==> src/rtl/nes_bus_pkg.sv <==
// ---------------------------------------------------------------------------
// nes_bus_pkg
// Shared definitions for blocks that master or snoop the NES CPU bus.
//   DMA_REG_ADDR_DEFAULT  : CPU write address that starts a sprite DMA
//   OAM_DATA_ADDR_DEFAULT : PPU OAM data port written by the DMA
//   dma_state_t           : OAM DMA sequencer states
// ---------------------------------------------------------------------------
package nes_bus_pkg;

    localparam logic [15:0] DMA_REG_ADDR_DEFAULT  = 16'h4014;
    localparam logic [15:0] OAM_DATA_ADDR_DEFAULT = 16'h2004;

    typedef enum logic [2:0] {
        DMA_IDLE,
        DMA_HALT,
        DMA_ALIGN,
        DMA_READ,
        DMA_WRITE
    } dma_state_t;

endpackage

==> src/rtl/oam_dma.sv <==
// ---------------------------------------------------------------------------
// oam_dma
// Sprite DMA engine. A CPU write to DMA_REG_ADDR latches a page number,
// halts the CPU, then copies 256 bytes from {page, 8'h00..8'hFF} to the
// OAM data port, one read cycle followed by one write cycle per byte.
// The bus multiplexer is inline: the CPU owns the bus except in READ/WRITE.
//
// Ports
//   clk_ph1    in   1  system clock, all state changes on rising edge
//   rst        in   1  asynchronous active-high reset
//   cpu_addr   in  16  CPU address bus
//   cpu_dout   in   8  CPU write data
//   cpu_r_nw   in   1  CPU read(1)/write(0)
//   bus_din    in   8  read data returned from the shared bus
//   rdy        out  1  CPU ready, low halts the CPU
//   addr_bus   out 16  muxed bus address
//   data_out   out  8  muxed bus write data
//   r_nw       out  1  muxed bus direction
//   dma_active out  1  high while the DMA owns the bus
//
// Build option
//   OAM_DMA_ALIGN_EN : when defined, a free-running parity flop forces every
//                      READ onto an even cycle, inserting one ALIGN cycle
//                      when needed (513 or 514 halted cycles). When not
//                      defined, HALT goes straight to READ (always 513).
// ---------------------------------------------------------------------------
module oam_dma
    import nes_bus_pkg::*;
#(
    parameter logic [15:0] DMA_REG_ADDR  = DMA_REG_ADDR_DEFAULT,
    parameter logic [15:0] OAM_DATA_ADDR = OAM_DATA_ADDR_DEFAULT
) (
    input  logic        clk_ph1,
    input  logic        rst,
    input  logic [15:0] cpu_addr,
    input  logic [7:0]  cpu_dout,
    input  logic        cpu_r_nw,
    input  logic [7:0]  bus_din,
    output logic        rdy,
    output logic [15:0] addr_bus,
    output logic [7:0]  data_out,
    output logic        r_nw,
    output logic        dma_active
);

    dma_state_t state;
    dma_state_t state_next;

    logic [7:0] page;       // source page, high byte of every read address
    logic [7:0] cnt;        // byte index, low byte of every read address
    logic [7:0] data_byte;  // byte carried from READ to the following WRITE
    logic       trigger;
    logic       last_byte;

    // Only a write seen while idle starts a transfer; writes to the DMA
    // register during HALT/READ/WRITE are simply passed through and ignored.
    assign trigger   = (state == DMA_IDLE) && !cpu_r_nw && (cpu_addr == DMA_REG_ADDR);
    assign last_byte = (cnt == 8'hFF);

`ifdef OAM_DMA_ALIGN_EN
    logic parity;

    // Free-running even/odd cycle marker; READ may only occur with parity=0.
    always_ff @(posedge clk_ph1 or posedge rst) begin
        if (rst) begin
            parity <= 1'b0;
        end else begin
            parity <= ~parity;
        end
    end
`endif

    // NOTE: clocked state uses non-blocking assignments so every register
    // samples the pre-edge values, independent of block evaluation order.
    always_ff @(posedge clk_ph1 or posedge rst) begin
        if (rst) begin
            state <= DMA_IDLE;
        end else begin
            state <= state_next;
        end
    end

    always_ff @(posedge clk_ph1 or posedge rst) begin
        if (rst) begin
            page      <= 8'h00;
            cnt       <= 8'h00;
            data_byte <= 8'h00;
        end else begin
            if (trigger) begin
                page <= cpu_dout;
                cnt  <= 8'h00;
            end
            if (state == DMA_READ) begin
                data_byte <= bus_din;
            end
            if (state == DMA_WRITE) begin
                cnt <= cnt + 8'h01;
            end
        end
    end

    // NOTE: every output of this block gets a default before the case so no
    // path leaves a signal unassigned, which would otherwise infer a latch.
    always_comb begin
        state_next = state;
        rdy        = 1'b0;
        dma_active = 1'b0;
        addr_bus   = cpu_addr;
        data_out   = cpu_dout;
        r_nw       = cpu_r_nw;

        unique case (state)
            DMA_IDLE: begin
                rdy = 1'b1;
                if (trigger) begin
                    state_next = DMA_HALT;
                end
            end

            // The CPU only stops on a read cycle, so pending writes keep us
            // here; the first read cycle is the dummy cycle.
            DMA_HALT: begin
                if (cpu_r_nw) begin
`ifdef OAM_DMA_ALIGN_EN
                    // parity toggles at this edge: parity=1 now means the
                    // next cycle is even and READ may start immediately.
                    state_next = parity ? DMA_READ : DMA_ALIGN;
`else
                    state_next = DMA_READ;
`endif
                end
            end

`ifdef OAM_DMA_ALIGN_EN
            DMA_ALIGN: begin
                state_next = DMA_READ;
            end
`endif

            DMA_READ: begin
                dma_active = 1'b1;
                addr_bus   = {page, cnt};
                r_nw       = 1'b1;
                state_next = DMA_WRITE;
            end

            DMA_WRITE: begin
                dma_active = 1'b1;
                addr_bus   = OAM_DATA_ADDR;
                data_out   = data_byte;
                r_nw       = 1'b0;
                state_next = last_byte ? DMA_IDLE : DMA_READ;
            end

            default: begin
                state_next = DMA_IDLE;
            end
        endcase
    end

endmodule

==> config.mk <==
export PLATFORM = ihp-sg13g2
export DESIGN_NAME = oam_dma
export DESIGN_NICKNAME = d
export VERILOG_FILES = /design/src/rtl/nes_bus_pkg.sv /design/src/rtl/oam_dma.sv
export SDC_FILE = /design/constraint.sdc
export NUM_CORES = 1
export LEC_CHECK = 0
export BUFFER_PORTS_ARGS = -buffer_cell sg13g2_buf_2
export CORE_MARGIN = 18
export CORE_UTILIZATION = 55
export DETAILED_ROUTE_END_ITERATION = 6
export PLACE_DENSITY = 0.87
export SLEW_MARGIN = 40
export SYNTH_ARGS = -nofsm -noshare
export SYNTH_HDL_FRONTEND = slang
export SYNTH_SLANG_ARGS = --single-unit
==> constraint.sdc <==
create_clock -name clk_ph1 -period 3.5 [get_ports clk_ph1]
set_clock_uncertainty 0.1 [all_clocks]
set_input_delay 0.7 -clock clk_ph1 [delete_from_list [all_inputs] [get_ports clk_ph1]]
set_output_delay 0.7 -clock clk_ph1 [all_outputs]
set_load 0.02 [all_outputs]
==> summary.txt <==
Die
  – I/O pin count: 62
  – N_taps: 0
  – CORE AREA: around 4900 um2
  – Die width: approximately 110 um
  – Die area: around 12000 um2
  – Die H: around 110 um
  – Site Rows: 18
  – Starting Density: 58.9%

Final layout
  – Most common cell after layout, fill and taps aside: buf_2
  – Fraction of layout cells with a size suffix above 1: 28.3%
  – Final nets: 280
  – Area Overhead vs Synth: 20.7%
  – Commonest non-fill, non-tap cells in the layout: buf_2 (61), dfrbpq_1 (27), mux2_1 (26)
  – Antenna diodes: 0

STA
  – Final setup viols: 0
  – Unrepaired setup endpoints after global routing: false
  – Slew HR: 86.1%
  – Max-fanout violation count: 0
  – Min Tclk post-route: approximately 2.3 ns
  – Max Fclk: 0.429 GHz
  – Worst Tran Pin Value: 0.349 ns
  – Setup WS post-layout: around 1.2 ns
  – Crit share post-route: about 67%
  – Setup TNS Final: 0 ns
  – Final slew viol count: 0
  – Final hold vios: 0

Power
  – Net Sw Frac: 15.6%
  – Maximum vdd drop: 1.39 mV
  – NetSw: about 92 uW
  – Power Total: between 500 and 600 uW
  – Internal: 495 uW
  – Clock share of power: 20.0%
  – Static Leak: 106 nW
  – PwrDens: 169 nW/um2
  – Seq pwr share: a little under three quarters
  – Comb pwr share: roughly 8.7%

Clock network
  – Clk slew on worst S/H paths: roughly 0.05 ns
  – Clock Tree Root: buf_4
  – Hold_buf cts: 0
  – Postcts setup bufs: 0
  – Clock sinks: 27
  – Post_cts resized: 0
  – CTS tree: built
  – TritonCTS buffer count: 5
  – Clock insertion delay at the later pin of the skew report: 0.20 ns
  – Max clock buf depth: 2
  – Htree depth: 2

Synthesis
  – Post-Syn Area: 2880 um2
  – Syn avg cell area: approximately 17 um2
  – Distinct cells, synth: 24
  – Synth Register Bits: 27
  – Synth warn: 1
  – Main area contributors after synthesis: dfrbpq_1 (46%), mux2_1 (16%), a22oi_1 (6.4%), inv_1 (4.5%), o21ai_1 (3.8%)
  – Mapped Cells: 174
  – Leading area contributor after synthesis: dfrbpq_1
  – Syn Nets: 209
  – Synth top area share: a little under half
  – Sequential element share of the synthesized area: between 40% and 50%

Global routing
  – Largest net degree at the start of global routing: 9
  – First-pass GRT wire length: 9060 um
  – GRT Overall Usage: 6.98%
  – Initial antenna violation count: 0
  – Vias in the first global route: approximately 1400
  – Total global routing overflow: 0

Worst hold path
  – Hold_sp: data_byte[3]
  – Hold depth: 1
  – Hold Path End: data_byte[3]
  – Min-Delay Path Class: flop to flop

Route
  – Vias: about 1400
  – Vias per cell: 5.78
  – Drt first pass iters: 4
  – Drc violations: 0
  – Wire length per cell: 25.1 um
  – Final ANT Viol Nets: 0
  – Initial DRC Count: just under 80
  – Final wirelength: 6130 um

Setup path
  – FF-to-FF path depth: 5
  – Worst Setup Start Kind: flop
  – Worst-path fanout max: 8
  – CP Data Required Time: ~2.7 ns
  – Worst reg2reg setup slack: about 2 ns
  – Arrival @ worst endpoint: between 1.5 and 2 ns
  – Critical Path End Type: primary output
  – Worst r2r src: state[0]
  – Crit Reg-Reg Endpoint: data_byte[1]
  – WS Path Type: flop to primary output

Flow run
  – Max_cap viols: 0

Placement
  – GPL Wtd Cong: about 0.54
  – Post-place setup slack: 1.40 ns
  – HPWL after DPL: slightly above 5000 um
  – I/O Buffers: 61

Outcome
  – Status: finished, final reports clean
==> registers in the layout, indices dropped and copies added (netlist names) <==
register	count
cnt	8
data_byte	8
page	8
state	3
==> worst max-delay path by stage <==
stage          startpoint            to  slack (ns)  cells past startpoint
2_1_floorplan    state[1]  addr_bus[13]        1.78                      6
3_3_place_gp     state[0]   addr_bus[5]        1.48                      7
3_5_place_dp     state[0]   addr_bus[9]        1.40                      7
4_1_cts          state[0]   addr_bus[9]        1.17                      7
5_1_grt          state[0]   addr_bus[9]        1.06                      7
6_report         state[0]   addr_bus[9]        1.17                      7
==> metal layers <==
| layer | global-route usage [%] | up-vias | wire, um |
|---|---|---|---|
| Metal5 | 0 | - | 0 |
| Metal4 | 0 | 0 | 147 |
| Metal3 | 9.97 | 33 | 2420 |
| Metal2 | 19.2 | 616 | 3560 |
| Metal1 | - | 761 | - |
==> final cells by class <==
class | instances | area, um2
Timing Repair Buffer | 75 | 655
Inverter | 24 | 131
Sequential cell | 27 | 1320
Clock buffer | 5 | 72.6
Clock inverter | 1 | 5.44
Fill cell | 253 | 1420
Multi-Input combinational cell | 112 | 1290
==> kinds of logic after synthesis <==
group                  after synthesis  synth area share [%]
buffers and inverters               35                  9.25
muxes                               26                  16.4
and+or+nand+nor                     54                  17.2
AOI/OAI and AO/OA                   32                  11.2
DFF                                 27                  45.9
==> through the flow <==
stage               cell area, um2  util, %  cells  hold slack (ns)
finish                        3480     71.0    244            0.219
floorplan                     2880        -    174            0.199
CTS                           3480     71.0    244            0.224
global route                  3480     71.0    244            0.237
detailed placement            3400     69.4    238            0.210
global placement              3400     69.4    238            0.210
==> power by group through the flow <==
| stage | sequential [mW] | combinational [mW] | clock (mW) |
|---|---|---|---|
| 2_1_floorplan | 0.423 | 0.0228 | 0 |
| 3_3_place_gp | 0.424 | 0.0507 | 0 |
| 3_5_place_dp | 0.424 | 0.0515 | 0 |
| 4_1_cts | 0.418 | 0.0515 | 0.118 |
| 5_1_grt | 0.418 | 0.0553 | 0.130 |
| 6_report | 0.418 | 0.0511 | 0.118 |
==> cells in the mapped netlist <==
cell,count
buf_16,1
nor2_2,1
nor3_1,1
or3_1,1
nor4_1,4
nand2b_1,2
a21oi_1,2
dfrbpq_1,27
nor2b_1,9
a22oi_1,17
buf_1,3
buf_4,1
inv_1,24
nand3b_1,1
nand4_1,6
nor3_2,2
o21ai_1,12
a21o_1,1
nand2_1,11
nand3_1,6
buf_2,6
and2_1,2
mux2_1,26
nor2_1,8
==> critical path: stages (launching register included) <==
cell and delay [ns]:
dfrbpq_1 0.24, nor2b_1 0.20, and2_1 0.25, buf_1 0.22, buf_1 0.19, a22oi_1 0.10, inv_1 0.04, buf_2 0.10
Note: power is estimated with default switching activity, not from simulation.
